This run uses the IHP SG13G2 PDK with a modified .lib file. The gates' delay, capacitance and power values were changed, so the results differ from those of the original IHP SG13G2. The other PDK files (.lef, .gds, wire RC) are unchanged.

## src/rtl/cnn_pkg.sv

```systemverilog
// Shared types for the convolution datapath: Q5.10 pixels and the KxK window.
// The window producer and the dot-product block agree on window_t.
package cnn_pkg;

   localparam int unsigned DATA_W = 16;
   localparam int unsigned FRAC_W = 10;
   localparam int unsigned K      = 5;

   typedef logic signed [DATA_W-1:0] pixel_t;
   typedef pixel_t window_t [0:K*K-1];

   // Row-major flat index of window element (r, c).
   function automatic int unsigned win_idx(input int unsigned r, input int unsigned c,
                                           input int unsigned k);
      return r * k + c;
   endfunction

endpackage

```

## src/rtl/line_buffer.sv

```systemverilog
// Single-row delay line advanced by the accepted-pixel strobe.
// A depth of zero degenerates to a wire (image exactly one kernel wide).
module line_buffer #(
   parameter int unsigned DATA_W = 16,
   parameter int unsigned DEPTH  = 27
) (
   input  logic                     clk,
   input  logic                     shift,
   input  logic signed [DATA_W-1:0] din,
   output logic signed [DATA_W-1:0] dout
);

   if (DEPTH == 0) begin : g_wire
      assign dout = din;
   end else begin : g_delay
      logic signed [DATA_W-1:0] sr_q [DEPTH];

      always_ff @(posedge clk) begin
         if (shift) begin
            sr_q[0] <= din;
            for (int i = 1; i < int'(DEPTH); i++) begin
               sr_q[i] <= sr_q[i-1];
            end
         end
      end

      assign dout = sr_q[DEPTH-1];
   end

endmodule

```

## src/rtl/conv_window_gen.sv

```systemverilog
// Raster-stream to KxK sliding-window generator (stride 1, no padding).
// A KxK register array plus K-1 line buffers keeps every window column aligned.
module conv_window_gen #(
   parameter int unsigned DATA_W = cnn_pkg::DATA_W,
   parameter int unsigned K      = cnn_pkg::K,
   parameter int unsigned IMG_W  = 32,
   parameter int unsigned IMG_H  = 32
) (
   input  logic                     clk,
   input  logic                     rst_n,
   input  logic                     clear,
   input  logic                     in_valid,
   output logic                     in_ready,
   input  logic signed [DATA_W-1:0] in_pixel,
   output logic                     out_valid,
   input  logic                     out_ready,
   output logic signed [DATA_W-1:0] out_window [0:K*K-1],
   output logic                     out_last,
   output logic                     frame_done
);

   import cnn_pkg::*;

   localparam int unsigned CW = (IMG_W > 1) ? $clog2(IMG_W) : 1;
   localparam int unsigned RW = (IMG_H > 1) ? $clog2(IMG_H) : 1;

   logic [CW-1:0] col_q, col_d;
   logic [RW-1:0] row_q, row_d;
   logic          out_valid_q, out_valid_d;
   logic          out_last_q, out_last_d;
   logic          frame_done_q, frame_done_d;
   logic          shift, col_end, row_end, win_done;

   logic signed [DATA_W-1:0] win_q  [K][K];
   logic signed [DATA_W-1:0] col_in [K];
   logic signed [DATA_W-1:0] lb_out [K-1];

   assign in_ready = !out_valid_q || out_ready;
   // clear wins over a concurrent handshake, so that pixel never shifts in
   assign shift    = in_valid && in_ready && !clear;
   assign col_end  = (col_q == CW'(IMG_W - 1));
   assign row_end  = (row_q == RW'(IMG_H - 1));
   assign win_done = (row_q >= RW'(K - 1)) && (col_q >= CW'(K - 1));

   always_comb begin
      col_d        = col_q;
      row_d        = row_q;
      out_valid_d  = out_valid_q;
      out_last_d   = out_last_q;
      frame_done_d = 1'b0;
      if (clear) begin
         col_d       = '0;
         row_d       = '0;
         out_valid_d = 1'b0;
         out_last_d  = 1'b0;
      end else begin
         if (out_valid_q && out_ready) begin
            out_valid_d  = 1'b0;
            out_last_d   = 1'b0;
            frame_done_d = out_last_q;
         end
         if (shift) begin
            col_d = col_end ? '0 : col_q + CW'(1);
            if (col_end) begin
               row_d = row_end ? '0 : row_q + RW'(1);
            end
            if (win_done) begin
               out_valid_d = 1'b1;
               out_last_d  = col_end && row_end;
            end
         end
      end
   end

   always_ff @(posedge clk or negedge rst_n) begin
      if (!rst_n) begin
         col_q        <= '0;
         row_q        <= '0;
         out_valid_q  <= 1'b0;
         out_last_q   <= 1'b0;
         frame_done_q <= 1'b0;
      end else begin
         col_q        <= col_d;
         row_q        <= row_d;
         out_valid_q  <= out_valid_d;
         out_last_q   <= out_last_d;
         frame_done_q <= frame_done_d;
      end
   end

   // Row r's evicted column, delayed one image row, becomes row r-1's newest column.
   for (genvar r = 0; r < int'(K) - 1; r++) begin : g_lb
      line_buffer #(
         .DATA_W (DATA_W),
         .DEPTH  (IMG_W - K)
      ) u_line_buffer (
         .clk   (clk),
         .shift (shift),
         .din   (win_q[r+1][0]),
         .dout  (lb_out[r])
      );
   end

   always_comb begin
      for (int r = 0; r < int'(K) - 1; r++) begin
         col_in[r] = lb_out[r];
      end
      col_in[K-1] = in_pixel;
   end

   always_ff @(posedge clk) begin
      if (shift) begin
         for (int r = 0; r < int'(K); r++) begin
            for (int c = 0; c < int'(K) - 1; c++) begin
               win_q[r][c] <= win_q[r][c+1];
            end
            win_q[r][K-1] <= col_in[r];
         end
      end
   end

   always_comb begin
      for (int r = 0; r < int'(K); r++) begin
         for (int c = 0; c < int'(K); c++) begin
            out_window[win_idx(r, c, K)] = win_q[r][c];
         end
      end
   end

   assign out_valid  = out_valid_q;
   assign out_last   = out_last_q;
   assign frame_done = frame_done_q;

endmodule

```

## config.mk

```make
export PLATFORM = ihp-sg13g2
export DESIGN_NAME = conv_window_gen
export DESIGN_NICKNAME = d
export VERILOG_FILES = /design/src/rtl/cnn_pkg.sv /design/src/rtl/line_buffer.sv /design/src/rtl/conv_window_gen.sv
export SDC_FILE = /design/constraint.sdc
export NUM_CORES = 1
export LEC_CHECK = 0
export ABC_AREA = 1
export BUFFER_PORTS_ARGS = -buffer_cell sg13g2_buf_2
export CORE_MARGIN = 20
export CORE_UTILIZATION = 55
export DETAILED_ROUTE_END_ITERATION = 7
export LIB_FILES = /design/modified/sg13g2_stdcell_typ_1p20V_25C.lib
export PLACE_DENSITY = 0.84
export SLEW_MARGIN = 20
export SYNTH_ARGS = -nofsm -noshare
export SYNTH_HDL_FRONTEND = slang
export SYNTH_HIERARCHICAL = 1
export SYNTH_SLANG_ARGS = --single-unit
```

## constraint.sdc

```tcl
create_clock -name clk -period 3.7 [get_ports clk]
set_input_delay 0.37 -clock clk [delete_from_list [all_inputs] [get_ports clk]]
set_output_delay 0.37 -clock clk [all_outputs]
set_load 0.03 [all_outputs]
```

## ihp-sg13g2_excerpts/config.mk

```make
# Excerpt of ihp-sg13g2/config.mk
# A value set with ?= is a default, which the design's own settings replace.
export DONT_USE_CELLS += \
sg13g2_lgcp_1 \
sg13g2_sighold \
sg13g2_slgcp_1 \
sg13g2_dfrbp_2
export MIN_ROUTING_LAYER    ?= Metal2
export MAX_ROUTING_LAYER    ?= Metal5
```

## ihp-sg13g2_excerpts/tech.lef

```lef
# Excerpt of ihp-sg13g2/lef/sg13g2_tech.lef
LAYER Metal2
  TYPE ROUTING ;
  DIRECTION VERTICAL ;
  PITCH 0.48 ;
  WIDTH 0.20 ;
END Metal2
LAYER Metal3
  TYPE ROUTING ;
  DIRECTION HORIZONTAL ;
  PITCH 0.42 ;
  WIDTH 0.20 ;
END Metal3
LAYER Metal4
  TYPE ROUTING ;
  DIRECTION VERTICAL ;
  PITCH 0.48 ;
  WIDTH 0.20 ;
END Metal4
LAYER Metal5
  TYPE ROUTING ;
  DIRECTION HORIZONTAL ;
  PITCH 0.42 ;
  WIDTH 0.20 ;
END Metal5
# Excerpt of ihp-sg13g2/lef/sg13g2_stdcell.lef
SITE CoreSite
  CLASS CORE ;
  SIZE 0.48 BY 3.78 ;
END CoreSite
```

## ihp-sg13g2_excerpts/setRC.tcl

```tcl
# Excerpt of ihp-sg13g2/setRC.tcl
# kohm/um and pF/um, for estimates until the routed wires are extracted.
set_layer_rc -layer Metal2 -resistance 2.53519E-03 -capacitance 1.69121E-04
set_layer_rc -layer Metal3 -resistance 1.54329E-03 -capacitance 1.82832E-04
set_layer_rc -layer Metal4 -resistance 6.31424E-04 -capacitance 1.66454E-04
set_layer_rc -layer Metal5 -resistance 6.84051E-04 -capacitance 8.57431E-05
set_wire_rc -signal -resistance 2.07259E-03 -capacitance 1.73072E-04
set_wire_rc -clock -resistance 2.48603E-03 -capacitance 1.44812E-04
```

## ihp-sg13g2_excerpts/modified/cells.lib

```liberty
/* modified .lib: these are not the original PDK's values */
/* Excerpt of the modified library that the flow read. It holds, for a selection of cell families,
   the type with the most instances after synthesis (run 1). Some cells of the worst setup path
   after layout (run 1) are included. Some of that path's arcs have their delay table, with only the
   index points near the path's slews and loads. Of an arc's conditions, only those that set its
   delay on the path are kept. The other tables are samples, cut to their first index points.
   Everything else is left out. */
/* /design/modified/sg13g2_stdcell_typ_1p20V_25C.lib (modified) */
library (sg13g2_stdcell_typ_1p20V_25C) {
  delay_model : table_lookup;
  capacitive_load_unit (1,pf);
  leakage_power_unit : "1pW";
  time_unit : "1ns";
  voltage_unit : "1V";
  input_threshold_pct_fall : 50;
  input_threshold_pct_rise : 50;
  nom_voltage : 1.2;
  output_threshold_pct_fall : 50;
  output_threshold_pct_rise : 50;
  slew_lower_threshold_pct_fall : 20;
  slew_lower_threshold_pct_rise : 20;
  slew_upper_threshold_pct_fall : 80;
  slew_upper_threshold_pct_rise : 80;
  power_lut_template (POWER_7x7ds1) {
    variable_1 : input_transition_time;
    variable_2 : total_output_net_capacitance;
  }
  lu_table_template (TIMING_DELAY_7x7ds1) {
    variable_1 : input_net_transition;
    variable_2 : total_output_net_capacitance;
  }
  power_lut_template (passive_POWER_7x1ds1) {
    variable_1 : input_transition_time;
  }
  cell (sg13g2_a21oi_1) {
    area : 9.072;
    cell_leakage_power : 45.7908;
    pin (Y) {
      direction : "output";
      function : "!((A1*A2)+B1)";
      timing () {
        related_pin : "A1";
        timing_sense : negative_unate;
        timing_type : combinational;
        cell_rise (TIMING_DELAY_7x7ds1) {
          index_1 ("0.0186, 0.0966");
          index_2 ("0.001, 0.0234");
          values ( \
            "0.0351826, 0.134027", \
            "0.0544859, 0.158371" \
          );
        }
      }
    }
    pin (A1) {
      direction : "input";
      capacitance : 0.00328517;
    }
    pin (A2) {
      direction : "input";
      capacitance : 0.00332394;
    }
    pin (B1) {
      direction : "input";
      capacitance : 0.00313734;
    }
  }
  cell (sg13g2_buf_8) {
    area : 23.5872;
    cell_leakage_power : 325.564;
    pin (X) {
      direction : "output";
      function : "A";
      timing () {
        related_pin : "A";
        timing_sense : positive_unate;
        timing_type : combinational;
        cell_rise (TIMING_DELAY_7x7ds1) {
          index_1 ("0.3294, 0.6408, 1.263");
          index_2 ("0.001, 0.1872");
          values ( \
            "0.109229, 0.166344", \
            "0.144048, 0.207947", \
            "0.191351, 0.267767" \
          );
        }
      }
    }
    pin (A) {
      direction : "input";
      capacitance : 0.00805183;
    }
  }
  cell (sg13g2_dfrbpq_1) {
    area : 48.9888;
    cell_leakage_power : 219.522;
    pin (Q) {
      direction : "output";
      function : "IQ";
      timing () {
        related_pin : "CLK";
        timing_sense : non_unate;
        timing_type : rising_edge;
        cell_fall (TIMING_DELAY_7x7ds1) {
          index_1 ("0.0186, 0.0966");
          index_2 ("0.0234, 0.039, 0.0648");
          values ( \
            "0.26558, 0.309538, 0.382091", \
            "0.313503, 0.357636, 0.43015" \
          );
        }
      }
    }
    pin (CLK) {
      direction : "input";
      capacitance : 0.00252041;
      internal_power () {
        rise_power (passive_POWER_7x1ds1) {
          index_1 ("0.0186, 0.0966");
          values ( \
            "0.0167911, 0.016204" \
          );
        }
      }
    }
    pin (D) {
      direction : "input";
      capacitance : 0.00129185;
    }
    pin (RESET_B) {
      direction : "input";
      capacitance : 0.00462886;
    }
    ff (IQ,IQN) {
      clear : "RESET_B'";
      clocked_on : "CLK";
      next_state : "D";
    }
  }
  cell (sg13g2_inv_1) {
    area : 5.4432;
    cell_leakage_power : 36.5419;
    pin (Y) {
      direction : "output";
      function : "!(A)";
    }
    pin (A) {
      direction : "input";
      capacitance : 0.00318287;
    }
  }
  cell (sg13g2_inv_4) {
    area : 10.8864;
    pin (Y) {
      direction : "output";
      function : "!(A)";
      timing () {
        related_pin : "A";
        timing_sense : negative_unate;
        timing_type : combinational;
        cell_rise (TIMING_DELAY_7x7ds1) {
          index_1 ("0.0186, 0.0966, 0.174");
          index_2 ("0.001, 0.0936");
          values ( \
            "0.015039, 0.0759686", \
            "0.0279594, 0.114142", \
            "0.0341738, 0.144306" \
          );
        }
      }
    }
    pin (A) {
      direction : "input";
      capacitance : 0.0124554;
    }
  }
  cell (sg13g2_mux2_1) {
    area : 18.144;
    cell_leakage_power : 103.462;
    pin (X) {
      direction : "output";
      function : "(!S*A0)+(S*A1)";
      timing () {
        related_pin : "A0";
        timing_sense : positive_unate;
        timing_type : combinational;
        cell_rise (TIMING_DELAY_7x7ds1) {
          index_1 ("0.0186, 0.0966, 0.174");
          index_2 ("0.001, 0.0234");
          values ( \
            "0.0606548, 0.114873", \
            "0.08792, 0.142394", \
            "0.106474, 0.161633" \
          );
        }
      }
    }
    pin (A0) {
      direction : "input";
      capacitance : 0.0035313;
    }
    pin (A1) {
      direction : "input";
      capacitance : 0.00366345;
    }
    pin (S) {
      direction : "input";
      capacitance : 0.00641389;
    }
  }
  cell (sg13g2_nand2_1) {
    area : 7.2576;
    pin (Y) {
      direction : "output";
      function : "!(A*B)";
      timing () {
        related_pin : "A";
        timing_sense : negative_unate;
        timing_type : combinational;
        cell_fall (TIMING_DELAY_7x7ds1) {
          index_1 ("0.174, 0.3294");
          index_2 ("0.001, 0.0234");
          values ( \
            "0.079585, 0.24345", \
            "0.100834, 0.311158" \
          );
        }
      }
    }
    pin (A) {
      direction : "input";
      capacitance : 0.00271277;
    }
    pin (B) {
      direction : "input";
      capacitance : 0.00279943;
    }
  }
  cell (sg13g2_nand2_2) {
    area : 10.8864;
    cell_leakage_power : 86.7213;
    pin (Y) {
      direction : "output";
      function : "!(A*B)";
      internal_power () {
        related_pin : "B";
        rise_power (POWER_7x7ds1) {
          index_1 ("0.0186, 0.0966, 0.174");
          index_2 ("0.001, 0.0468, 0.078");
          values ( \
            "0.00583315, 0.00633737, 0.00625088", \
            "0.00540749, 0.00592219, 0.00598546", \
            "0.00581332, 0.00580792, 0.00589099" \
          );
        }
      }
    }
    pin (A) {
      direction : "input";
      capacitance : 0.00525612;
    }
    pin (B) {
      direction : "input";
      capacitance : 0.00537034;
    }
  }
  cell (sg13g2_nor2_1) {
    area : 7.2576;
    cell_leakage_power : 29.0232;
    pin (Y) {
      direction : "output";
      function : "!(A+B)";
      timing () {
        related_pin : "B";
        timing_sense : negative_unate;
        timing_type : combinational;
        cell_rise (TIMING_DELAY_7x7ds1) {
          index_1 ("0.0186, 0.0966");
          index_2 ("0.039, 0.0648");
          values ( \
            "0.306993, 0.483358", \
            "0.349123, 0.526168" \
          );
        }
      }
    }
    pin (A) {
      direction : "input";
      capacitance : 0.00386166;
    }
    pin (B) {
      direction : "input";
      capacitance : 0.00370721;
    }
  }
  cell (sg13g2_o21ai_1) {
    area : 9.072;
    cell_leakage_power : 55.7216;
    pin (Y) {
      direction : "output";
      function : "!((A1+A2)*B1)";
      timing () {
        related_pin : "B1";
        timing_sense : negative_unate;
        timing_type : combinational;
        when : "(!A1 * A2)";
        cell_rise (TIMING_DELAY_7x7ds1) {
          index_1 ("0.0186, 0.0966, 0.174");
          index_2 ("0.001, 0.0234");
          values ( \
            "0.0178237, 0.0706268", \
            "0.0339946, 0.100134", \
            "0.0425084, 0.124746" \
          );
        }
      }
      internal_power () {
        related_pin : "B1";
        rise_power (POWER_7x7ds1) {
          index_1 ("0.0186, 0.0966");
          index_2 ("0.001, 0.0234, 0.039");
          values ( \
            "0.00252016, 0.0032844, 0.00327306", \
            "0.00229194, 0.00293317, 0.00299116" \
          );
        }
      }
    }
    pin (A1) {
      direction : "input";
      capacitance : 0.00428187;
    }
    pin (A2) {
      direction : "input";
      capacitance : 0.00424256;
    }
    pin (B1) {
      direction : "input";
      capacitance : 0.00407623;
    }
  }
  cell (sg13g2_tiehi) {
    area : 7.2576;
    cell_leakage_power : 40.0656;
    pin (L_HI) {
      direction : "output";
      function : "1";
    }
  }
  cell (sg13g2_xor2_1) {
    area : 14.5152;
    cell_leakage_power : 107.194;
    pin (X) {
      direction : "output";
      function : "(A^B)";
      timing () {
        related_pin : "A";
        timing_sense : non_unate;
        timing_type : combinational;
        cell_rise (TIMING_DELAY_7x7ds1) {
          index_1 ("0.0186, 0.0966, 0.174");
          index_2 ("0.001, 0.0234, 0.039");
          values ( \
            "0.0522663, 0.169694, 0.250119", \
            "0.0777322, 0.199153, 0.27984", \
            "0.0933165, 0.223951, 0.305314" \
          );
        }
      }
    }
    pin (A) {
      direction : "input";
      capacitance : 0.00545801;
    }
    pin (B) {
      direction : "input";
      capacitance : 0.00487883;
    }
  }
}
```

Results with the modified .lib:
======== Word level (Yosys, flattened, before mapping) ========
Memories as Yosys holds them, arrays and structs flattened.
Index checks and enable logic that the tools add are counted.
word-level totals
  bits in registers ....................... 13
  bits in writable memories ............... 2128
  input port bits ......................... 21
  output and inout port bits .............. 404
  word-level logic and storage cells ...... 46
  memories kept ........................... 5
memories
  name                                words  width  rd ports  clocked after memory_dff  wr ports  RTL line               RTL
  g_lb[0].u_line_buffer.g_delay.sr_q  27     16     27        0                         27        line_buffer.sv:16      logic signed [DATA_W-1:0] sr_q [DEPTH];
  g_lb[1].u_line_buffer.g_delay.sr_q  27     16     27        0                         27        line_buffer.sv:16
  g_lb[2].u_line_buffer.g_delay.sr_q  27     16     27        0                         27        line_buffer.sv:16
  g_lb[3].u_line_buffer.g_delay.sr_q  27     16     27        0                         27        line_buffer.sv:16
  win_q                               5      80     5         0                         5         conv_window_gen.sv:34  logic signed [DATA_W-1:0] win_q [K][K];
cells by class
  $add $sub $neg .......................... 2
  $lt $le $gt $ge ......................... 2
  equality and inequality tests ........... 2
  multiplexer cells ....................... 19
  reduce and logical (&&, ||, !) cells .... 11
operators with widths
  kind                                                 count
  two-way mux 5 bit                                    7
  two-way mux 1 bit                                    12
  adder 5 x 1 -> 5 bit, second input constant          2
  equality test 5 bit, second input constant           2
  >= comparator 5 x 3 -> 1 bit, second input constant  2
  logical AND 1 bit                                    5
  nonzero test 2 bit                                   2
  zero test 1 bit                                      2
  AND reduction 2 bit                                  1
  logical OR 1 bit                                     1

======== Logic depth before layout (Yosys ltp) ========
Gate-level depths: netlist (run 1).
  depth in word-level cells ............... 6
  mapped depth ............................ 12
  gate-level depth less buffers ........... 6

======== Hierarchy ========
The synthesis (run 1) kept the hierarchy.
by module, submodules not included
  module           instances  cells an instance  area an instance (µm²)  seq. area each (µm²)
  line_buffer      4          1826               34910.9                 21163.2
  conv_window_gen  1          999                30062.8                 20232.4

======== Least setup slack after synthesis (run 1) ========
OpenSTA, ideal clock, no wires.
  path type ............................... reg2reg
  from .................................... register out_valid_q, in the netlist out_valid
  to ...................................... memory g_lb[0].u_line_buffer.g_delay.sr_q[10][0]
  setup time .............................. 149 ps
  data arrival time ....................... 1139 ps
  data required time ...................... 3551 ps
  slack ................................... 2412 ps
  stages on the path, launching flop included .. 13
  path buffers ............................ 7
  clock period less this slack ............ 1288 ps
  cell sequence ........................... dfrbpq_1 inv_4 o21ai_1 nor2_1 buf_4 buf_16 buf_2 buf_8 buf_16 buf_16 buf_16 nand2_2 o21ai_1
RTL lines
  item                      RTL line               RTL
  start: declaration        conv_window_gen.sv:29  logic out_valid_q, out_valid_d;
  start signal: assignment  conv_window_gen.sv:85  out_valid_q <= out_valid_d;
  end: declaration          line_buffer.sv:16

======== The excerpt's cells in the synthesized netlist (run 1) ========
cells by type
  cell                           count  area (µm²)
  dfrbpq_1                       2141   104885.0
  o21ai_1                        1782   16166.3
  inv_1                          1760   9580.0
  nand2_2                        1325   14424.5
  nand2_1                        461    3345.8
  mux2_1                         360    6531.8
  buf_8                          240    5660.9
  a21oi_1                        5      45.4
  nor2_1                         5      36.3
  tiehi                          5      36.3
  xor2_1                         1      14.5
  inv_4                          1      10.9
  types not in the excerpt (12)  217    8968.5
  total                          8303   169706.2

======== Worst setup path after layout (run 1), arc by arc ========
Extracted parasitics: loads include the wires, and delays are computed at the effective capacitance, not at the whole load.
launch
  path type ............................... reg2reg
  launch clock arrival .................... 0.2936 ns
arcs
  cell      timing arc  edges       input wire delay (ns)  input slew (ns)  fanout  load (pF)  cell delay (ns)  output arrival (ns)
  dfrbpq_1  CLK->Q      rise->fall  0.0000                 0.0170           5       0.0305     0.2843           0.5779
  inv_4     A->Y        fall->rise  0.0005                 0.1256           2       0.0121     0.0417           0.6200
  o21ai_1   A2->Y       rise->fall  0.0001                 0.0333           3       0.0131     0.0652           0.6853
  nor2_1    B->Y        fall->rise  0.0001                 0.0629           3       0.0451     0.3716           1.0570
  buf_8     A->X        rise->rise  0.0017                 0.4510           8       0.0899     0.1497           1.2084
  buf_1     A->X        rise->rise  0.0023                 0.0499           8       0.0536     0.1507           1.3614
  buf_1     A->X        rise->rise  0.0006                 0.1582           7       0.0378     0.1465           1.5084
  buf_1     A->X        rise->rise  0.0003                 0.1135           7       0.0284     0.1188           1.6276
  buf_1     A->X        rise->rise  0.0006                 0.0865           4       0.0301     0.1156           1.7438
  buf_1     A->X        rise->rise  0.0008                 0.0913           8       0.0644     0.1849           1.9295
  nand2_1   A->Y        rise->fall  0.0011                 0.1889           1       0.0121     0.1649           2.0955
  o21ai_1   B1->Y       fall->rise  0.0002                 0.1293           1       0.0041     0.0478           2.1435
at the end point
  data arrival time ....................... 2.1436 ns
  data required time ...................... 3.8263 ns
  slack ................................... 1.6827 ns

Results with the modified .lib:
==> results.py, run 1 <==
metrics = {
    "floorplanning": {
        "coreArea_um2": 306000,
        "initial_core_util_pct": 55.4,
        "std_cell_rows": 146,
        "die_w_um": 595,
        "die_height_um": 595,
        "tap_cells": 0,
        "io_pins": 425,
        "die_area_um2": 355000,
    },
    "critical_path": {
        "path_max_fanout": 8,
        "worstPathArrival_ns": 2.14,
        "path_delay_family": "buffers and inverters",
        "path_class": "reg -> reg",
        "cp-end-kind": "flop",
        "worstPathCellList": "inv_4, o21ai_1, nor2_1, buf_8, buf_1, buf_1, buf_1, buf_1, buf_1, nand2_1, o21ai_1",
        "worst-path-buf-inv": 7,
        "critPathLaunchType": "flop",
        "slowest_stage": "nor2_1",
        "required_ns": 3.83,
        "crit_path_max_incr_delay_ns": 0.37,
        "crit_path_frequent_cell": "buf_1",
    },
    "power_and_ir_drop": {
        "pwr-share-comb_pct": 9.2,
        "power_frac_seq_pct": 66.9,
        "power_density_nw_per_um2": 472,
        "power.net_switching_mw": 14.5,
        "switching_share_pct": 15.6,
        "power.static_leakage_nw": 5240,
        "power_mw": 92.9,
        "cellInternalPower_mw": 78.4,
        "clkPwrFrac_pct": 24.0,
        "vdd_drop_max_mv": 9.36,
    },
    "clock_tree": {
        "cts_setup_buffers": 0,
        "clk_path_buf_depth": 4,
        "cts.sinks": 2141,
        "cts.clk_slew.worst_paths_ns": 0.02,
        "cts_buffers": 349,
        "cts_resized": 0,
        "cts_tree": "done",
        "htreeDepth": 6,
        "cts_hold_buf": 0,
        "clock_latency_ns": 0.30,
        "cts-root-buf": "buf_16",
    },
    "drt": {
        "drt_first_pass_iters": 5,
        "dr_total_vias": 58000,
        "routed_wl_um": 253000,
        "drc_errors": 0,
        "ant_nets": 0,
        "wl_per_cell_um": 22.1,
        "via_per_inst": 5.06,
        "drt-initial-drc-count": 2689,
    },
    "layout": {
        "area_growth_pct": 16.0,
        "antenna_cells": 0,
        "multi_input_area_um2": 40700,
        "nFillCells": 13300,
        "seq_area_um2": 105000,
        "drive_gt1_share_pct": 18.8,
        "finalNetCount": 11400,
        "post-route-util_pct": 64.3,
    },
    "logic_synthesis": {
        "synthXorXnorAreaFrac_pct": 0.00855,
        "synth_comb_area_leader": "buffers and inverters",
        "ys_top_cells_by_count": "dfrbpq_1, o21ai_1, inv_1, nand2_2, nand2_1",
        "syn_avg_cell_area_um2": 20.4,
        "ys.warnings.count": 7,
        "yosysTopAreaCellShare_pct": 61.8,
        "syn_area_um2": 170000,
        "ys_types": 24,
        "synth-simple-area-share_pct": 10.6,
        "syn_inst": 8303,
        "yosysMostFrequentCell": "dfrbpq_1",
        "synth_top_flop_cell": "dfrbpq_1",
        "ys_seq_area_share_pct": 61.8,
        "synthTopCellsByArea": "dfrbpq_1, o21ai_1, nand2_2, inv_1, buf_16",
        "ys_ff_latch": 2141,
        "synthDominantAreaCellType": "dfrbpq_1",
        "synth_compound_area_share_pct": 9.57,
        "synth.area.mux_share_pct": 3.85,
    },
    "job": {
        "drv_cap": 0,
    },
    "status": {
        "status": "complete, but fails checks",
        "violations": "max-fanout violations",
    },
    "grt": {
        "busiest_layer": "Metal2",
        "grt_start_max_net_pins": 17,
        "overflow": 0,
        "grt_pass1_wl_um": 403000,
        "grtUsagemetal2_pct": 23.5,
        "grt_use_metal3_pct": 13.4,
        "use_metal4_pct": 0.0486,
        "grt_pass1_vias": 60900,
        "antenna_found_initial": 0,
        "grt.total_usage_pct": 9.00,
    },
    "sta": {
        "drv_slew": 0,
        "skew_ns": 0.0173,
        "finalSetupViolations": 0,
        "finalCritPeriodShare_pct": 54.5,
        "tns_ns": 0,
        "worstMarginPinSlew_ns": 0.511,
        "fmax_mhz": 496,
        "finalCriticalPeriod_ns": 2.02,
        "drv_fanout": 1,
        "rsz0062_at_grt": "no",
        "hold_viol": 0,
        "slew_headroom_pct": 79.6,
    },
    "placed_design": {
        "io_buffers": 424,
        "dp_hpwl_um": 182000,
        "place.gp.congestion": 0.566,
    },
    "hold_path": {
        "hp-class": "in -> reg",
    },
}
[power groups by stage]
| stage | clock [mW] | combinational (mW) | sequential, mW |
|---|---|---|---|
| floorplan | 0 | 5.22 | 62.6 |
| global placement | 0 | 8.01 | 62.1 |
| detailed placement | 0 | 8.30 | 62.3 |
| CTS | 22.4 | 8.49 | 62.2 |
| global route | 23.3 | 9.24 | 62.6 |
| finish | 22.3 | 8.52 | 62.1 |
[state kept, by name (all words and copies together), names as in the netlist]
register,count
g_lb.u_line_buffer/g_delay.sr_q,1728
win_q,400
out_valid,1
frame_done,1
out_last,1
row_q,5
col_q,5
[cells in the final DEF, fill, tap and decap left out, types with 2 or more instances in the layout]
| master | count |
|---|---|
| dfrbpq_1 | 2141 |
| tiehi | 2128 |
| nand2_2 | 1325 |
| buf_4 | 2 |
| buf_1 | 643 |
| buf_2 | 430 |
| nand3_1 | 8 |
| nor2_1 | 5 |
| buf_16 | 385 |
| nand2_1 | 461 |
| a21oi_1 | 5 |
| inv_1 | 1760 |
| buf_8 | 6 |
| o21ai_1 | 1782 |
| mux2_1 | 360 |
[routing by layer]
metal | wire length (µm) | vias up | share of wire (%)
Metal1 | - | 31500 | -
Metal2 | 146000 | 25700 | 58
Metal3 | 103000 | 787 | 41
Metal4 | 4330 | 4 | 1.7
Metal5 | 13 | - | 0.0051
[worst register-to-register path, delay by kind of cell (launching register included)]
kind / cells / stage delay [ns]
flip-flops: 1 / 0.28
buffers and inverters: 7 / 0.92
AND/OR/NAND/NOR: 2 / 0.54
AO/OA/AOI/OAI: 2 / 0.12
[path summary, 6_finish.rpt]
| check | start | end | slack, ns | cells after the start |
|---|---|---|---|---|
| max in group asynchronous | rst_n | col_q[1]$_DFFE_PN0P_ | 3.20 | 2 |
| max reg2reg | out_valid$_DFF_PN0_ | win_q[1][63]$_DFFE_PP_ | 1.68 | 11 |
| min reg2reg | g_lb[0].u_line_buffer/g_delay.sr_q[24][11]$_DFFE_PP_ | g_lb[0].u_line_buffer/g_delay.sr_q[24][11]$_DFFE_PP_ | 0.32 | 2 |
| max | out_valid$_DFF_PN0_ | win_q[1][63]$_DFFE_PP_ | 1.68 | 11 |
| min in group asynchronous | rst_n | row_q[1]$_DFFE_PN0P_ | 0.30 | 1 |
| min | in_pixel[1] | win_q[4][1]$_DFFE_PP_ | 0.23 | 2 |
[area by class of cell]
type | instances | share of cell area, %
flip-flops and latches | 2141 | 53.3
multi-input cells | 3954 | 20.7
clock buffers | 386 | 8.88
tie cells | 2128 | 7.85
inverters | 1762 | 4.88
repair buffers | 1080 | 4.43
[through the flow]
stage          setup WS, ns  area (µm²)  hold slack [ns]  instances
2_1_floorplan          2.41      185000            0.308      10400
5_1_grt                1.48      197000            0.116      11500
4_1_cts                1.65      197000            0.111      11500
3_3_place_gp           1.60      179000            0.317      11100
6_report               1.68      197000            0.235      11500
3_5_place_dp           1.57      179000            0.320      11100
[cells by family (layout without fill, tap and decap cells)]
logic type / count (synthesis) / count (layout)
buf+inv: 2203 / 3228
flops: 2141 / 2141
simple gates: 1804 / 1804
compound gates: 1789 / 1789
mux: 360 / 360
other cells: 5 / 2128
xor+xnor: 1 / 1
No activity file was read; power rests on OpenSTA's default activity.
==> run 2: changes to the inputs <==
--- a/config.mk
+++ b/config.mk
@@ -8,10 +8,10 @@
 export ABC_AREA = 1
 export BUFFER_PORTS_ARGS = -buffer_cell sg13g2_buf_2
 export CORE_MARGIN = 20
-export CORE_UTILIZATION = 55
+export CORE_UTILIZATION = 54
 export DETAILED_ROUTE_END_ITERATION = 7
 export LIB_FILES = /design/modified/sg13g2_stdcell_typ_1p20V_25C.lib
-export PLACE_DENSITY = 0.84
+export PLACE_DENSITY = 0.86
 export SLEW_MARGIN = 20
 export SYNTH_ARGS = -nofsm -noshare
 export SYNTH_HDL_FRONTEND = slang
==> constraint.sdc (replaced) <==
create_clock -name clk -period 1.8 [get_ports clk]
set_input_delay 0.18 -clock clk [delete_from_list [all_inputs] [get_ports clk]]
set_output_delay 0.18 -clock clk [all_outputs]
set_load 0.03 [all_outputs]
Results with the modified .lib:
==> results.py, run 2 (synthesis gave the netlist of run 1 again) <==
metrics = {
    "sta": {
        "slew_headroom_pct": 87.0,
        "tns_ns": 0,
        "worstMarginPinSlew_ns": 0.326,
        "drv_fanout": 1,
        "hold_viol": 0,
        "rsz0062_at_grt": "no",
        "hold_ws_ns": 0.185,
        "finalCriticalPeriod_ns": 1.54,
        "finalSetupViolations": 0,
        "finalCritPeriodShare_pct": 85.3,
        "drv_slew": 0,
        "skew_ns": 0.0163,
        "worst_slack_ns": 0.265,
        "fmax_mhz": 651,
    },
    "drt": {
        "routed-wl-metal3_um": 107000,
        "drc_errors": 0,
        "routed_wl_um": 274000,
        "wl_per_cell_um": 23.7,
        "metal2Wirelength_um": 158000,
        "wl_metal4_um": 8740,
        "top_layer_used": "Metal5",
        "dr_total_vias": 60300,
        "via_per_inst": 5.23,
        "drt-initial-drc-count": 2972,
        "drt_first_pass_iters": 5,
        "ant_nets": 0,
    },
    "layout": {
        "final_area_um2": 198000,
        "drive_gt1_share_pct": 19.3,
        "final-instance-count-excl-fill": 11500,
        "layout_commonest_cell": "dfrbpq_1",
        "post-route-util_pct": 63.6,
        "largest_reg_flops": 1728,
        "regMostFlops": "g_lb.u_line_buffer/g_delay.sr_q",
        "nFillCells": 13100,
        "finalNetCount": 11500,
        "top_regs": "g_lb.u_line_buffer/g_delay.sr_q: 1728 flops, win_q: 400 flops",
        "antenna_cells": 0,
        "area_growth_pct": 16.6,
        "mostFrequentLayoutCells": "dfrbpq_1, tiehi, o21ai_1",
    },
    "power_and_ir_drop": {
        "power_frac_seq_pct": 66.7,
        "power_mw": 192,
        "pwr-share-comb_pct": 9.4,
        "power.static_leakage_nw": 5490,
        "clkPwrFrac_pct": 24.0,
        "switching_share_pct": 15.9,
        "power.net_switching_mw": 30.4,
        "cellInternalPower_mw": 161,
        "vdd_drop_max_mv": 55.0,
        "power_density_nw_per_um2": 968,
    },
    "grt": {
        "antenna_found_initial": 0,
        "grt_start_max_net_pins": 17,
        "grt_pass1_wl_um": 429000,
        "grt_pass1_vias": 62200,
        "grt.total_usage_pct": 9.49,
        "overflow": 0,
    },
    "critical_path": {
        "worst-path-buf-inv": 6,
        "cp-end-kind": "flop",
        "cp.depth": 10,
        "crit_path_frequent_cell": "buf_2",
        "slowest_stage": "dfrbpq_1",
        "path_max_fanout": 8,
        "path_delay_family": "buffers and inverters",
        "reg2reg_depth": 10,
        "required_ns": 1.93,
        "crit_path_max_incr_delay_ns": 0.29,
        "path_class": "reg -> reg",
        "critPathLaunchType": "flop",
        "worstPathCellList": "inv_4, o21ai_1, nor2_1, buf_2, buf_2, buf_2, buf_1, buf_1, nand2_1, o21ai_1",
        "worstPathArrival_ns": 1.67,
    },
    "clock_tree": {
        "cts.sinks": 2141,
        "cts-root-buf": "buf_16",
        "cts_setup_buffers": 0,
        "cts.clk_slew.worst_paths_ns": 0.02,
        "clock_latency_ns": 0.30,
        "htreeDepth": 6,
        "cts_buffers": 349,
        "cts_tree": "done",
        "clk_path_buf_depth": 4,
    },
    "floorplanning": {
        "io_pins": 425,
        "die_w_um": 601,
        "initial_core_util_pct": 54.5,
        "tap_cells": 0,
        "die_area_um2": 361000,
        "coreArea_um2": 311000,
        "die_height_um": 601,
        "std_cell_rows": 147,
    },
    "placed_design": {
        "io_buffers": 424,
        "dp_hpwl_um": 185000,
        "place_ws_ns": 0.305,
        "dpl_cell_area_um2": 180000,
        "place.gp.congestion": 0.592,
        "place_inst": 11100,
    },
    "status": {
        "status": "complete, but fails checks",
        "violations": "max-fanout violations",
    },
    "hold_path": {
        "holdPathStages": 4,
        "hp-class": "in -> reg",
    },
    "job": {
        "drv_cap": 0,
    },
}
## run 2: cell count changes in the layout (fill, tap and decap cells not counted)
cell,before,now
buf_1,643,639
buf_2,430,485
buf_4,2,8
buf_8,6,16
dlygate4sd3_1,0,19
inv_2,1,2
## run 2: layout make-up
class	count	area (µm²)	area share [%]
clock buffer	386	17500	8.83
sequential	2141	105000	53.0
inverter	1762	9600	4.85
tie	2128	15400	7.80
clock inverter	1	7.26	0.00367
multi-input combinational	3954	40700	20.6
timing repair buffer	1166	9830	4.97
## run 2: routing by layer
metal | up-vias | global-route usage (%)
Metal2 | 27300 | 25.4
Metal1 | 31700 | -
Metal3 | 1362 | 13.5
Metal4 | 15 | 0.263
Metal5 | - | 0
## run 2: worst register-to-register path, stage delays in order (launching register included)
cell	delay [ns]
dfrbpq_1	0.29
inv_4	0.04
o21ai_1	0.07
nor2_1	0.15
buf_2	0.13
buf_2	0.12
buf_2	0.10
buf_1	0.16
buf_1	0.16
nand2_1	0.11
o21ai_1	0.05
## run 2: worst paths after layout
kind                                                                        end                                                  from  slack [ns]
setup reg to reg           g_lb[2].u_line_buffer/g_delay.sr_q[25][10]$_DFFE_PP_                                   out_valid$_DFF_PN0_        0.26
min in group asynchronous                                  row_q[0]$_DFFE_PN0P_                                                 rst_n        0.35
max in group asynchronous                                  col_q[1]$_DFFE_PN0P_                                                 rst_n        1.22
hold / removal                                             col_q[1]$_DFFE_PN0P_                                              in_valid        0.19
setup / recovery           g_lb[2].u_line_buffer/g_delay.sr_q[25][10]$_DFFE_PP_                                   out_valid$_DFF_PN0_        0.26
hold reg to reg            g_lb[2].u_line_buffer/g_delay.sr_q[24][15]$_DFFE_PP_  g_lb[2].u_line_buffer/g_delay.sr_q[24][15]$_DFFE_PP_        0.33
## run 2: power groups by stage
stage	clock (mW)	combinational, mW	sequential [mW]
after floorplan	0	10.7	129
after global placement	0	16.6	128
after detailed placement	0	17.2	128
after CTS	46.1	17.8	128
after global routing	47.8	19.4	129
final	46.0	17.9	128
## run 2: what timing repair did
item	in CTS	in global routing
resized for setup	0	0
hold buffers	19	0
endpoints found under the hold margin	28	0
